<file path="src/rtl/bram_arbiter.sv">
// bram_arbiter: round-robin arbiter with bounded lock, sharing one registered-read
// block RAM port between requester A (operand fetch) and requester B (writeback).
// Read data is steered back to the requester that issued the read.
// Build option: define BRAM_ARB_RSP_REG_EN to register rsp_valid/rsp_rdata
// (read latency 2 instead of 1, throughput unchanged).
module bram_arbiter #(
    parameter int LOCK_MAX = 8
) (
    input  logic        clk,
    input  logic        rst_n,

    input  logic        a_req_valid,
    output logic        a_req_ready,
    input  logic        a_req_we,
    input  logic        a_req_lock,
    input  logic [31:0] a_req_addr,
    input  logic [63:0] a_req_wdata,
    input  logic [7:0]  a_req_wmask,
    output logic        a_rsp_valid,
    output logic [63:0] a_rsp_rdata,

    input  logic        b_req_valid,
    output logic        b_req_ready,
    input  logic        b_req_we,
    input  logic        b_req_lock,
    input  logic [31:0] b_req_addr,
    input  logic [63:0] b_req_wdata,
    input  logic [7:0]  b_req_wmask,
    output logic        b_rsp_valid,
    output logic [63:0] b_rsp_rdata,

    output logic [31:0] bram_raddr,
    output logic [31:0] bram_waddr,
    output logic [63:0] bram_wdata,
    output logic [7:0]  bram_wmask,
    output logic        bram_wen,
    input  logic [63:0] bram_rdata
);

    typedef enum logic {REQ_A = 1'b0, REQ_B = 1'b1} req_id_t;

    localparam logic [7:0] LOCK_CNT_MAX = 8'(LOCK_MAX);

    req_id_t     last_grant_reg;
    logic        lock_valid_reg, lock_valid_next;
    req_id_t     lock_id_reg, lock_id_next;
    logic [7:0]  lock_cnt_reg, lock_cnt_next;
    logic [7:0]  lock_cnt_inc;
    logic [31:0] raddr_hold_reg;
    logic        pend_valid_reg;
    logic        pend_b_reg;

    logic        owner_req_valid;
    logic        grant_any;
    req_id_t     win_id;
    logic        win_we;
    logic        win_lock;
    logic [31:0] win_addr;
    logic [63:0] win_wdata;
    logic [7:0]  win_wmask;

    logic [1:0]        rsp_hit;
    logic [1:0]        rsp_valid_vec;
    logic [1:0][63:0]  rsp_rdata_vec;

    assign owner_req_valid = (lock_id_reg == REQ_B) ? b_req_valid : a_req_valid;

    // Pick this cycle's winner: unexpired lock owner, else alternate on a tie, else the lone requester.
    always_comb begin
        grant_any = 1'b0;
        win_id    = REQ_A;
        if (rst_n) begin
            if (lock_valid_reg && owner_req_valid && (lock_cnt_reg < LOCK_CNT_MAX)) begin
                grant_any = 1'b1;
                win_id    = lock_id_reg;
            end else if (a_req_valid && b_req_valid) begin
                grant_any = 1'b1;
                win_id    = (last_grant_reg == REQ_A) ? REQ_B : REQ_A;
            end else if (a_req_valid) begin
                grant_any = 1'b1;
                win_id    = REQ_A;
            end else if (b_req_valid) begin
                grant_any = 1'b1;
                win_id    = REQ_B;
            end
        end
    end

    assign win_we    = (win_id == REQ_B) ? b_req_we    : a_req_we;
    assign win_lock  = (win_id == REQ_B) ? b_req_lock  : a_req_lock;
    assign win_addr  = (win_id == REQ_B) ? b_req_addr  : a_req_addr;
    assign win_wdata = (win_id == REQ_B) ? b_req_wdata : a_req_wdata;
    assign win_wmask = (win_id == REQ_B) ? b_req_wmask : a_req_wmask;

    assign a_req_ready = grant_any && (win_id == REQ_A);
    assign b_req_ready = grant_any && (win_id == REQ_B);

    // grant_any is already low during reset, so the write enable is too.
    assign bram_wen   = grant_any && win_we;
    assign bram_waddr = win_addr;
    assign bram_wdata = win_wdata;
    assign bram_wmask = win_wmask;
    assign bram_raddr = grant_any ? win_addr : raddr_hold_reg;

    // Lock bookkeeping: a locked beat extends (or starts) ownership; anything else, or hitting the cap, releases it.
    always_comb begin
        lock_valid_next = lock_valid_reg;
        lock_id_next    = lock_id_reg;
        lock_cnt_next   = lock_cnt_reg;
        lock_cnt_inc    = 8'd1;
        if (lock_valid_reg && !owner_req_valid) begin
            lock_valid_next = 1'b0;
            lock_cnt_next   = 8'd0;
        end
        if (grant_any) begin
            if (win_lock) begin
                if (lock_valid_reg && (lock_id_reg == win_id)) begin
                    lock_cnt_inc = (lock_cnt_reg == 8'hFF) ? 8'hFF : lock_cnt_reg + 8'd1;
                end
                if (lock_cnt_inc >= LOCK_CNT_MAX) begin
                    lock_valid_next = 1'b0;
                    lock_cnt_next   = 8'd0;
                end else begin
                    lock_valid_next = 1'b1;
                    lock_id_next    = win_id;
                    lock_cnt_next   = lock_cnt_inc;
                end
            end else begin
                lock_valid_next = 1'b0;
                lock_cnt_next   = 8'd0;
            end
        end
    end

    // Arbitration state, held read address and the first stage of the read pending pipe.
    always_ff @(posedge clk or negedge rst_n) begin
        if (!rst_n) begin
            last_grant_reg <= REQ_B;
            lock_valid_reg <= 1'b0;
            lock_id_reg    <= REQ_A;
            lock_cnt_reg   <= 8'd0;
            raddr_hold_reg <= 32'd0;
            pend_valid_reg <= 1'b0;
            pend_b_reg     <= 1'b0;
        end else begin
            if (grant_any) begin
                last_grant_reg <= win_id;
                raddr_hold_reg <= win_addr;
            end
            lock_valid_reg <= lock_valid_next;
            lock_id_reg    <= lock_id_next;
            lock_cnt_reg   <= lock_cnt_next;
            pend_valid_reg <= grant_any && !win_we;
            pend_b_reg     <= (win_id == REQ_B);
        end
    end

    // Index 0 is requester A, index 1 is requester B.
    assign rsp_hit = {pend_valid_reg & pend_b_reg, pend_valid_reg & ~pend_b_reg};

    for (genvar gi = 0; gi < 2; gi++) begin : g_rsp
`ifdef BRAM_ARB_RSP_REG_EN
        logic        valid_reg;
        logic [63:0] rdata_reg;

        // Second pending stage: register the strobe and capture the data that belongs to this requester.
        always_ff @(posedge clk or negedge rst_n) begin
            if (!rst_n) begin
                valid_reg <= 1'b0;
                rdata_reg <= 64'd0;
            end else begin
                valid_reg <= rsp_hit[gi];
                if (rsp_hit[gi]) begin
                    rdata_reg <= bram_rdata;
                end
            end
        end

        assign rsp_valid_vec[gi] = valid_reg;
        assign rsp_rdata_vec[gi] = rdata_reg;
`else
        logic [63:0] rdata_hold_reg;

        // Remember the last delivered word so rdata stays put between strobes.
        always_ff @(posedge clk or negedge rst_n) begin
            if (!rst_n) begin
                rdata_hold_reg <= 64'd0;
            end else if (rsp_hit[gi]) begin
                rdata_hold_reg <= bram_rdata;
            end
        end

        assign rsp_valid_vec[gi] = rsp_hit[gi];
        assign rsp_rdata_vec[gi] = rsp_hit[gi] ? bram_rdata : rdata_hold_reg;
`endif
    end

    assign a_rsp_valid = rsp_valid_vec[0];
    assign b_rsp_valid = rsp_valid_vec[1];
    assign a_rsp_rdata = rsp_rdata_vec[0];
    assign b_rsp_rdata = rsp_rdata_vec[1];

endmodule
</file>
<file path="config.mk">
export PLATFORM = asap7
export DESIGN_NAME = bram_arbiter
export DESIGN_NICKNAME = d
export VERILOG_FILES = /design/src/rtl/bram_arbiter.sv
export SDC_FILE = /design/constraint.sdc
export NUM_CORES = 1
export LEC_CHECK = 0
export ABC_AREA = 1
export BUFFER_PORTS_ARGS = -buffer_cell BUFx2_ASAP7_75t_R
export CAP_MARGIN = 5
export CORE_AREA = 1 1 18 18.2
export CORNER = WC
export CTS_CLUSTER_DIAMETER = 30
export DETAILED_ROUTE_END_ITERATION = 8
export DIE_AREA = 0 0 19 19.2
export GPL_TIMING_DRIVEN = 0
export PLACE_DENSITY = 0.79
export SLEW_MARGIN = 0
export SYNTH_ARGS = -nofsm -noshare
export SYNTH_HDL_FRONTEND = slang
export SYNTH_SLANG_ARGS = --single-unit
export TNS_END_PERCENT = 10
</file>
<file path="constraint.sdc">
# times in ps, capacitances in fF
create_clock -name clk -period 729 [get_ports clk]
set_clock_uncertainty 15 [all_clocks]
set_input_delay 145.8 -clock clk [delete_from_list [all_inputs] [get_ports clk]]
set_output_delay 145.8 -clock clk [all_outputs]
set_load 5 [all_outputs]
</file>
Word level (Yosys, flattened, before mapping). Cells that the tools add are included. W data, S select, Z words.

Flip-flop bits (word level): 173. Input bits: 280.

Add/subtract/negate cells: 1. $lt $le $gt $ge: 2. Equality and inequality tests: 2. Mux-type cells: 31. Bitwise logic cells: 5. Reduce and logical (&&, ||, !) cells: 13.

Operators with widths (count): $mux W64 (3); $mux W8 (9); $mux W32 (2); $mux W1 (17); $logic_and A1 B1 Y1 (9); $add A8 B1 Y8 const B (1); $eq A8 B8 Y1 const B (1); $ge A8 B4 Y1 const B (1); $lt A8 B4 Y1 const B (1); $not A1 Y1 (3); $reduce_and A3 Y1 (1); $and A1 B1 Y1 (2); $logic_not A1 Y1 (2); $reduce_bool A2 Y1 (1); $eq A1 B1 Y1 (1).

Logic depth before layout (Yosys ltp). Gate-level depths: netlist (run 1).

Depth after elaboration: 14. Gate-level depth with buffers: 11. Mapped depth without buffers: 9.

Worst setup path after synthesis (run 1). No wires, ideal clock.

Path type: input port to output port. Start: in a_req_valid. End: out bram_raddr[25]. Data arrival time: 477.0 ps. Data required time: 568.2 ps. Slack: 91.2 ps. Cell stages on the path: 11. Path buffers: 2. Cell sequence: INVx1 -> OAI21x1 -> INVx1 -> OAI21x1 -> NOR2x2 -> INVx3 -> BUFx6f -> BUFx12f -> NAND2x1 -> OA21x2 -> AOI21x1.

Longest elaborated chain between the ends: 7.

RTL lines: start: declaration (line 12) `input logic a_req_valid,`; $mux W1 (line 66) `assign owner_req_valid = (lock_id_reg == REQ_B) ? b_req_valid : a_req_valid;`; $logic_and A1 B1 Y1 (2 in series) (line 73) `if (lock_valid_reg && owner_req_valid && (lock_cnt_reg < LOCK_CNT_MAX)) begin`; $mux W1 (line 73); $mux W1 (line 72) `if (rst_n) begin`; $mux W32 (line 91) `assign win_addr = (win_id == REQ_B) ? b_req_addr : a_req_addr;`; $mux W32 (*); end: declaration (line 32) `output logic [31:0] bram_raddr,`.

Every way passes the cells marked *; elsewhere a longest branch is shown, timed or not.

Worst setup path after layout (run 1).
Start: in rst_n. End: out bram_raddr[13].

Longest elaborated chain between the ends: 3.

RTL lines: start: declaration (line 10) `input logic rst_n,`; $mux W1 (line 72); $mux W32 (line 91); $mux W32 (*).

Marks and branches as above.

==> qor.yml, run 1 <==
detailed_routing:
  via_per_inst: 6.580
  drc: 0
  drt_first_pass_iters: 4
  ant_nets: 0
  vias: 11770
  drt_first_iter_violations: 260
  wl_per_cell_um: 2.369
  drt-total-wl_mm: 4.235
synth:
  yosysUniqueCellTypes: 25
  yosysWarnings: 1
  syn_area_um2: 126.0
  syn_area_per_cell_um2: 0.1411
  yosysSeqAreaShare_pct: 50.53
  syn_inst: 893
  ys_ff_latch: 168
finish:
  area_growth_pct: 49.79
  nFillCells: 1496
  multiInputGateArea_um2: 53.39
  layout.nets: 1929
  layout-drive-gt1-share_pct: 45.67
  fin_cells: 1788
  design_area_um2: 188.8
  largest_reg_flops: 128
  diodes: 0
  regArea_um2: 63.69
worst_setup_path:
  start_kind: "primary input"
  cp_slowest_cell: "BUFx24"
  worstPathMaxFanout: 64
  crit_family: "buffers and inverters"
  crit_chain: "BUFx8, BUFx24, INVx1, AO21x1, BUFx2, BUFx2, AND2x2, AOI21x1, BUFx3"
  path_class: "primary input to output port"
  crit_buf_inv: 6
  crit_arrival_ps: 597
  cp_slowest_stage_delay_ps: 64
  crit_top_cell: "BUFx2"
  worstPathRequired_ps: 568
  critPathCaptureType: "output port"
clocking:
  path_clk_slew_ps: 24
  clk_latency_ps: 127
  cts_made_buffers: 17
  hold_buffers: 0
  cts.sinks: 168
  cts_tree: "built"
  clk_path_buf_depth: 2
  cts-htree-levels: 4
  root_buffer: "BUFx4"
pwr:
  leakage_nw: 1932
  ir_drop_uv: 2511
  cellPowerDensity_nw_per_um2: 5846
global_route:
  grt_pass1_wl_mm: 6.177
  grt_pass1_vias: 11130
  grt_max_degree: 73
  grt_overflow_total: 0
  track_usage_pct: 13.75
placed_design:
  place_inst: 1736
  gp_congestion: 0.6601
  dp_hpwl_mm: 3.553
  dpl_cell_area_um2: 177.9
  io_buffers: 548
sta:
  hold_viol: 0
  fmax_mhz: 1320
  relSlewSlack_pct: 64.23
  grt_setup_unrepaired: "true"
  finalCritPeriodShare_pct: 104.0
  finalWorstSetupSlack_ps: -28.84
  period_needed_ps: 757.8
  setup_viol: 110
  slew_viol_final: 0
  tightest_slew_ps: 114.4
floorplan:
  start_util_pct: 43.70
  dieArea_um2: 364.8
  core_um2: 288.4
  core.rowCount: 63
  ioPinCount: 549
  dieWidth_um: 19
  die_h_um: 19.20
run:
  maxCapViolations: 0
status:
  violations: "setup timing"
  status: "finished with violations"
hold_path:
  hp-class: "primary input to asynchronous set/reset pin"
==> power by group <==
part | switching (mW) | total (mW) | internal [mW]
sequential | 0.0325 | 0.335 | 0.303
clock | 0.0827 | 0.180 | 0.0970
combinational | 0.354 | 0.588 | 0.233
==> synth_stat cells <==
cell type	instances	area share, %
AO21x1	202	14
DFFASRHQNx1	168	51
NOR2x1	136	9.4
INVx1	74	2.6
AND3x1	72	5.0
BUFx2	52	3.0
NAND2x1	38	2.6
AOI21x1	37	3.4
AND2x2	36	2.5
OA21x2	33	2.7
OAI21x1	11	1.0
BUFx3	10	0.69
INVx2	5	0.23
NAND3x1	4	0.51
BUFx12f	3	0.62
INVx3	2	0.12
XOR2x2	2	0.25
AND4x1	1	0.081
BUFx4f	1	0.093
BUFx6f	1	0.12
NAND2x2	1	0.12
NOR2x2	1	0.12
NOR3x1	1	0.13
OR4x1	1	0.081
TIEHIx1	1	0.035
==> through the flow <==
step | utilization [%] | hold slack, ps | power [mW] | setup TNS [ps] | setup WS (ps)
detailed placement | 61.70 | 77.36 | 0.9049 | -3973 | -88.24
floorplan | - | 72.47 | 0.7312 | 0 | 91.19
CTS | 64.78 | 5.040 | 1.099 | -2803 | -34.77
global route | 65.46 | 1.493 | 1.135 | -4872 | -52.99
global placement | 61.36 | 75.83 | 0.8986 | -94979 | -606.7
finish | 65.46 | 10.57 | 1.104 | -1718 | -28.84
==> what timing repair did <==
action                                  4_1_cts  5_1_grt
pin swaps                                     5        7
gates cloned                                  4        0
setup buffers                                10        6
gates resized for setup                     110       50
endpoints found under the hold margin         0        0
endpoints found under the setup margin      138      138
==> cells by family (layout without fill, tap and decap cells) <==
| family | count (synthesis) | count (layout) | share of synthesized area [%] |
|---|---|---|---|
| simple gates | 291 | 291 | 20.60 |
| compound gates | 283 | 283 | 21.13 |
| flops | 168 | 168 | 50.53 |
| buf+inv | 148 | 750 | 7.449 |
| xor+xnor | 2 | 2 | 0.2545 |
| other cells | 1 | 168 | 0.03470 |
==> path summary, 6_finish.rpt <==
path                           startpoint                           to  depth (start not counted)  slack (ps)
max                                 rst_n               bram_raddr[13]                          9         -29
min                                 rst_n  g_rsp[1].rdata_hold_reg[44]                          1          11
max reg2reg                   lock_id_reg           raddr_hold_reg[27]                         12         201
min reg2reg                last_grant_reg               last_grant_reg                          1          77
max in group asynchronous           rst_n           raddr_hold_reg[11]                          3         498
min in group clk           bram_rdata[54]  g_rsp[0].rdata_hold_reg[54]                          2          40
==> layout by cell type, fill, tap and decap left out, types with 9 or more instances in the layout <==
cell and n:
BUFx2 511, AO21x1 202, DFFASRHQNx1 168, TIEHIx1 168, NOR2x1 135, BUFx3 90, INVx1 72, AND3x1 72
AOI21x1 37, AND2x2 36, OA21x2 33, NAND2x1 31, BUFx6f 18, BUFx10 16, OAI21x1 11, BUFx4f 9
==> metal layers <==
metal | vias up | wire length [um] | global-route usage [%]
M7 | - | 0 | 0
M6 | 0 | 1 | 0
M5 | 2 | 338 | 5.947
M4 | 327 | 724 | 8.381
M3 | 1208 | 1975 | 27.56
M2 | 5979 | 1196 | 26.12
M1 | 4249 | - | -
==> final cells by class <==
cell class                      count  share of cell area, %
Buffer                             67                  3.591
Clock inverter                     11                 0.7877
Inverter                           81                  1.969
Multi-Input combinational cell    576                  28.28
Timing Repair Buffer              570                  23.65
Clock buffer                       21                  2.155
Tie cell                          168                  3.892
Sequential cell                   168                  33.73
Tap cell                          126                  1.946
Note: power is estimated with default switching activity, not from simulation.
==> run 2, diff against run 1 <==
Settings changed: CORE_AREA 1 1 18 18.2 to not set, CORE_UTILIZATION set to 42, DIE_AREA 0 0 19 19.2 to not set, SKIP_LAST_GASP set to 1.
Clock period 729 ps to 620 ps, I/O delays scaled along.
==> qor.yml, run 2 (synthesis results as in run 1) <==
status:
  status: "finished with violations"
  violations: "setup timing"
worst_setup_path:
  path_class: "flip-flop to output port"
  crit_chain: "NAND2x1, BUFx3, NOR2x2, NOR2x2, INVx3, BUFx6f, BUFx6f, BUFx3, AO21x1, BUFx2"
  start_kind: "flip-flop"
  worstPathRequired_ps: 481
  cp_slowest_stage_delay_ps: 124
  cp_slowest_cell: "DFFASRHQNx1"
  worstPathMaxFanout: 10
  crit_arrival_ps: 599
  critPathCaptureType: "output port"
clocking:
  clk_latency_ps: 126
  clk_path_buf_depth: 2
  root_buffer: "BUFx4"
  cts.sinks: 168
  cts_made_buffers: 17
  cts_tree: "built"
  cts-htree-levels: 4
  path_clk_slew_ps: 26
placed_design:
  io_buffers: 548
  dp_hpwl_mm: 3.601
  gp_congestion: 0.6861
  dpl_cell_area_um2: 177.9
  post-place-ws_ps: -168.2
detailed_routing:
  drc: 0
  dr_wl_m4_um: 728
  drt_first_iter_violations: 150
  drt_first_pass_iters: 4
  wl_m2_mm: 1.180
  wl_per_cell_um: 2.392
  ant_nets: 0
  via_per_inst: 6.526
  vias: 11750
  drt-total-wl_mm: 4.308
  route.m3.wl_mm: 2.016
finish:
  layout_common_cells: "BUFx2 (573), AO21x1 (202), DFFASRHQNx1 (168), TIEHIx1 (168), NOR2x1 (135)"
  regArea_um2: 63.69
  area_growth_pct: 49.82
  layout.nets: 1942
  design_area_um2: 188.8
  nFillCells: 1574
  layout_commonest_cell: "BUFx2"
  layout-drive-gt1-share_pct: 45.91
  diodes: 0
  largest_reg_flops: 128
  multiInputGateArea_um2: 53.28
floorplan:
  core.rowCount: 63
  ioPinCount: 549
  dieArea_um2: 373.4
  dieWidth_um: 19.32
  die_h_um: 19.32
  core_um2: 293.9
  start_util_pct: 42.88
hold_path:
  hp-class: "primary input to asynchronous set/reset pin"
sta:
  grt_setup_unrepaired: "true"
  period_needed_ps: 737.5
  slew_viol_final: 0
  finalWorstSetupSlack_ps: -117.5
  setup_viol: 254
  hold_viol: 0
  fmax_mhz: 1356
  finalCritPeriodShare_pct: 119.0
  tightest_slew_ps: 132.0
  relSlewSlack_pct: 58.74
  whs_ps: 12.46
pwr:
  ir_drop_uv: 3254
  leakage_nw: 1911
  fin_total_pwr_mw: 1.288
  cellPowerDensity_nw_per_um2: 6822
global_route:
  grt.m4_usage_pct: 8.473
  grt_pass1_wl_mm: 6.179
  grt_max_degree: 63
  grt_use_m2_pct: 24.89
  busiest_layer: "M3"
  track_usage_pct: 13.55
  groute.layer.m3.usage_pct: 27.23
  grt_overflow_total: 0
  grt_pass1_vias: 11040
run:
  maxCapViolations: 0
[run 2: layout make-up]
| cell class | instances | area share (%) |
|---|---|---|
| flip-flops and latches | 168 | 33.72 |
| multi-input cells | 576 | 28.21 |
| repair buffers | 583 | 23.49 |
| tie cells | 168 | 3.891 |
| plain buffers | 67 | 3.721 |
| inverters | 81 | 1.953 |
| well taps | 126 | 1.946 |
| clock buffers | 18 | 1.876 |
| clock inverters | 14 | 1.189 |
[run 2: power by group]
group	total (mW)	switching, mW	internal (mW)
sequential	0.394	0.0379	0.356
combinational	0.688	0.417	0.270
clock	0.206	0.102	0.104
[run 2: stage by stage]
step	instances	TNS (ps)	utilization [%]
2_1_floorplan	1060	0	-
3_3_place_gp	1734	-111821	60.21
3_5_place_dp	1736	-14977	60.54
4_1_cts	1778	-18578	63.21
5_1_grt	1801	-24303	64.25
6_report	1801	-18182	64.25
[run 2: worst paths after layout]
check	start	end	slack, ps	depth (start not counted)
min in group clk	bram_rdata[19]	g_rsp[0].rdata_hold_reg[19]	19	2
min reg2reg	last_grant_reg	last_grant_reg	77	1
min	rst_n	g_rsp[1].rdata_hold_reg[47]	12	2
max in group asynchronous	rst_n	last_grant_reg	486	2
max reg2reg	lock_id_reg	lock_id_reg	109	11
max	lock_id_reg	bram_wdata[8]	-118	10
[run 2: worst max-delay path: cells and delay by family, from the launching register on]
family	cells	cell delay (ps)
buffers and inverters	6	213
and+or+nand+nor	3	91
DFF	1	124
AOI/OAI and AO/OA	1	41
[run 2: routing by layer]
| metal | vias up | share of wire (%) |
|---|---|---|
| M2 | 5959 | 27 |
| M1 | 4275 | - |
| M6 | 0 | 0.070 |
| M4 | 347 | 17 |
| M5 | 4 | 8.8 |
| M7 | - | 0 |
| M3 | 1168 | 47 |
[run 2: timing repair]
action                                  4_1_cts  5_1_grt
hold buffers                                  1        0
cloned                                        1        4
endpoints found under the hold margin        51        0
endpoints found under the setup margin      257      258
pin swaps                                     6        9
setup buffers                                 8       19
==> run 3, diff against run 2 <==
==> constraint.sdc (replaced) <==
# times in ps, capacitances in fF
create_clock -name clk -period 620 [get_ports clk]
set_clock_uncertainty 15 [all_clocks]
set_input_delay 62 -clock clk [delete_from_list [all_inputs] [get_ports clk]]
set_output_delay 62 -clock clk [all_outputs]
set_load 5 [all_outputs]
==> qor.yml, run 3 (synthesis results as in run 1) <==
floorplan:
  die_h_um: 19.32
  dieArea_um2: 373.4
  dieWidth_um: 19.32
  core_um2: 293.9
  ioPinCount: 549
  start_util_pct: 42.88
  core.rowCount: 63
detailed_routing:
  wl_per_cell_um: 2.308
  drt_first_iter_violations: 225
  drt_first_pass_iters: 4
  drt-total-wl_mm: 4.600
  vias: 12800
  drc: 0
  ant_nets: 0
  via_per_inst: 6.424
pwr:
  p_sw_mw: 0.5671
  fin_total_pwr_mw: 1.312
  switching_share_pct: 43.24
  seqPwrFrac_pct: 30.1
  pwr-share-clk_pct: 15.8
  p_int_mw: 0.7425
  leakage_nw: 2069
  combPwrFrac_pct: 54.1
  ir_drop_uv: 3378
  cellPowerDensity_nw_per_um2: 6494
finish:
  diodes: 0
  largest_reg_flops: 128
  layout.nets: 2134
  multiInputGateArea_um2: 53.16
  nFillCells: 1410
  design_area_um2: 202.0
  area_growth_pct: 60.25
  layout_commonest_cell: "BUFx2"
  layout-drive-gt1-share_pct: 51.31
  regArea_um2: 63.69
  fin_cells: 1993
  layout_common_cells: "BUFx2 (771), AO21x1 (202), DFFASRHQNx1 (168), TIEHIx1 (168), NOR2x1 (135)"
clocking:
  clk_latency_ps: 127
  path_clk_slew_ps: 25
  clk_path_buf_depth: 2
  cts-htree-levels: 4
  cts_made_buffers: 17
  root_buffer: "BUFx4"
  cts.sinks: 168
  cts_tree: "built"
sta:
  finalWorstSetupSlack_ps: -59.33
  setup_viol: 138
  relSlewSlack_pct: 65.02
  finalSetupTns_ps: -5825
  grt_setup_unrepaired: "true"
  tightest_slew_ps: 111.9
  fmax_mhz: 1472
  hold_viol: 0
  whs_ps: 8.666
  finalCritPeriodShare_pct: 109.6
  period_needed_ps: 679.3
  slew_viol_final: 0
global_route:
  grt_max_degree: 63
  grt_pass1_wl_mm: 6.723
  grt_overflow_total: 0
  track_usage_pct: 14.63
  grt_pass1_vias: 12250
run:
  maxCapViolations: 0
worst_setup_path:
  crit_family: "buffers and inverters"
  start_kind: "flip-flop"
  crit_buf_inv: 5
  worstPathRequired_ps: 543
  worstPathMaxFanout: 10
  cp_slowest_stage_delay_ps: 125
  crit_chain: "NAND2x1, BUFx3, NOR2x2, NOR2x2, INVx3, BUFx12f, BUFx6f, OA21x2, AOI21x1, BUFx3"
  crit_arrival_ps: 602
  critPathCaptureType: "output port"
  path_class: "flip-flop to output port"
  cp_slowest_cell: "DFFASRHQNx1"
placed_design:
  place_inst: 1736
  dp_hpwl_mm: 3.601
  io_buffers: 548
  gp_congestion: 0.6861
  dpl_cell_area_um2: 177.9
status:
  violations: "setup timing"
  status: "finished with violations"
hold_path:
  hp-class: "primary input to flip-flop"
run 3: changes by cell type in the layout (fill, tap and decap cells not counted), sizes merged:
cell,before,now
BUF,668,860
run 3: worst paths after layout:
path                                 from                           to  slack [ps]  depth (start not counted)
min in group asynchronous           rst_n  g_rsp[0].rdata_hold_reg[51]          14                          4
hold reg to reg            last_grant_reg               last_grant_reg          77                          1
hold / removal             bram_rdata[54]  g_rsp[1].rdata_hold_reg[54]           9                          4
setup reg to reg              lock_id_reg           raddr_hold_reg[20]          82                         11
max in group asynchronous           rst_n               last_grant_reg         479                          4
setup / recovery              lock_id_reg               bram_raddr[18]         -59                         10
run 3: layer usage:
metal	up-vias	wire, um	global-route usage [%]
M1	4659	-	-
M3	1336	2226	30.47
M7	-	0	0
M5	0	380	6.662
M6	0	0	0
M2	6440	1227	26.47
M4	369	765	8.462
run 3: final cells by class:
class                           count  area share, %
Inverter                           81          1.819
Sequential cell                   168          31.53
Tap cell                          126          1.819
Clock inverter                     14          1.112
Tie cell                          168          3.638
Multi-Input combinational cell    576          26.32
Buffer                             67          3.176
Timing Repair Buffer              775          28.84
Clock buffer                       18          1.754
run 3: worst min-delay path, cell delays in order:
cell and delay, ps:
BUFx2 23, BUFx2 26, BUFx2 28, AO21x1 33
run 3: timing repair:
| item | CTS | global route |
|---|---|---|
| setup endpoints to repair | 137 | 238 |
| endpoints found under the hold margin | 212 | 1 |
| setup buffers | 10 | 10 |
| cloned | 2 | 1 |
| hold buffers | 201 | 1 |
| pin swaps | 4 | 6 |
run 3: stage by stage:
stage	utilization (%)	worst slack (ps)
floorplan	-	69.22
global placement	60.21	-539.5
detailed placement	60.54	-44.20
CTS	68.28	-51.68
global route	68.72	-79.78
finish	68.72	-59.33
run 3: power groups by stage:
stage | Combinational, mW | Clock [mW] | Sequential [mW]
2_1_floorplan | 0.464 | 0 | 0.396
3_3_place_gp | 0.658 | 0 | 0.399
3_5_place_dp | 0.664 | 0 | 0.400
4_1_cts | 0.700 | 0.209 | 0.394
5_1_grt | 0.731 | 0.217 | 0.399
6_report | 0.710 | 0.207 | 0.395
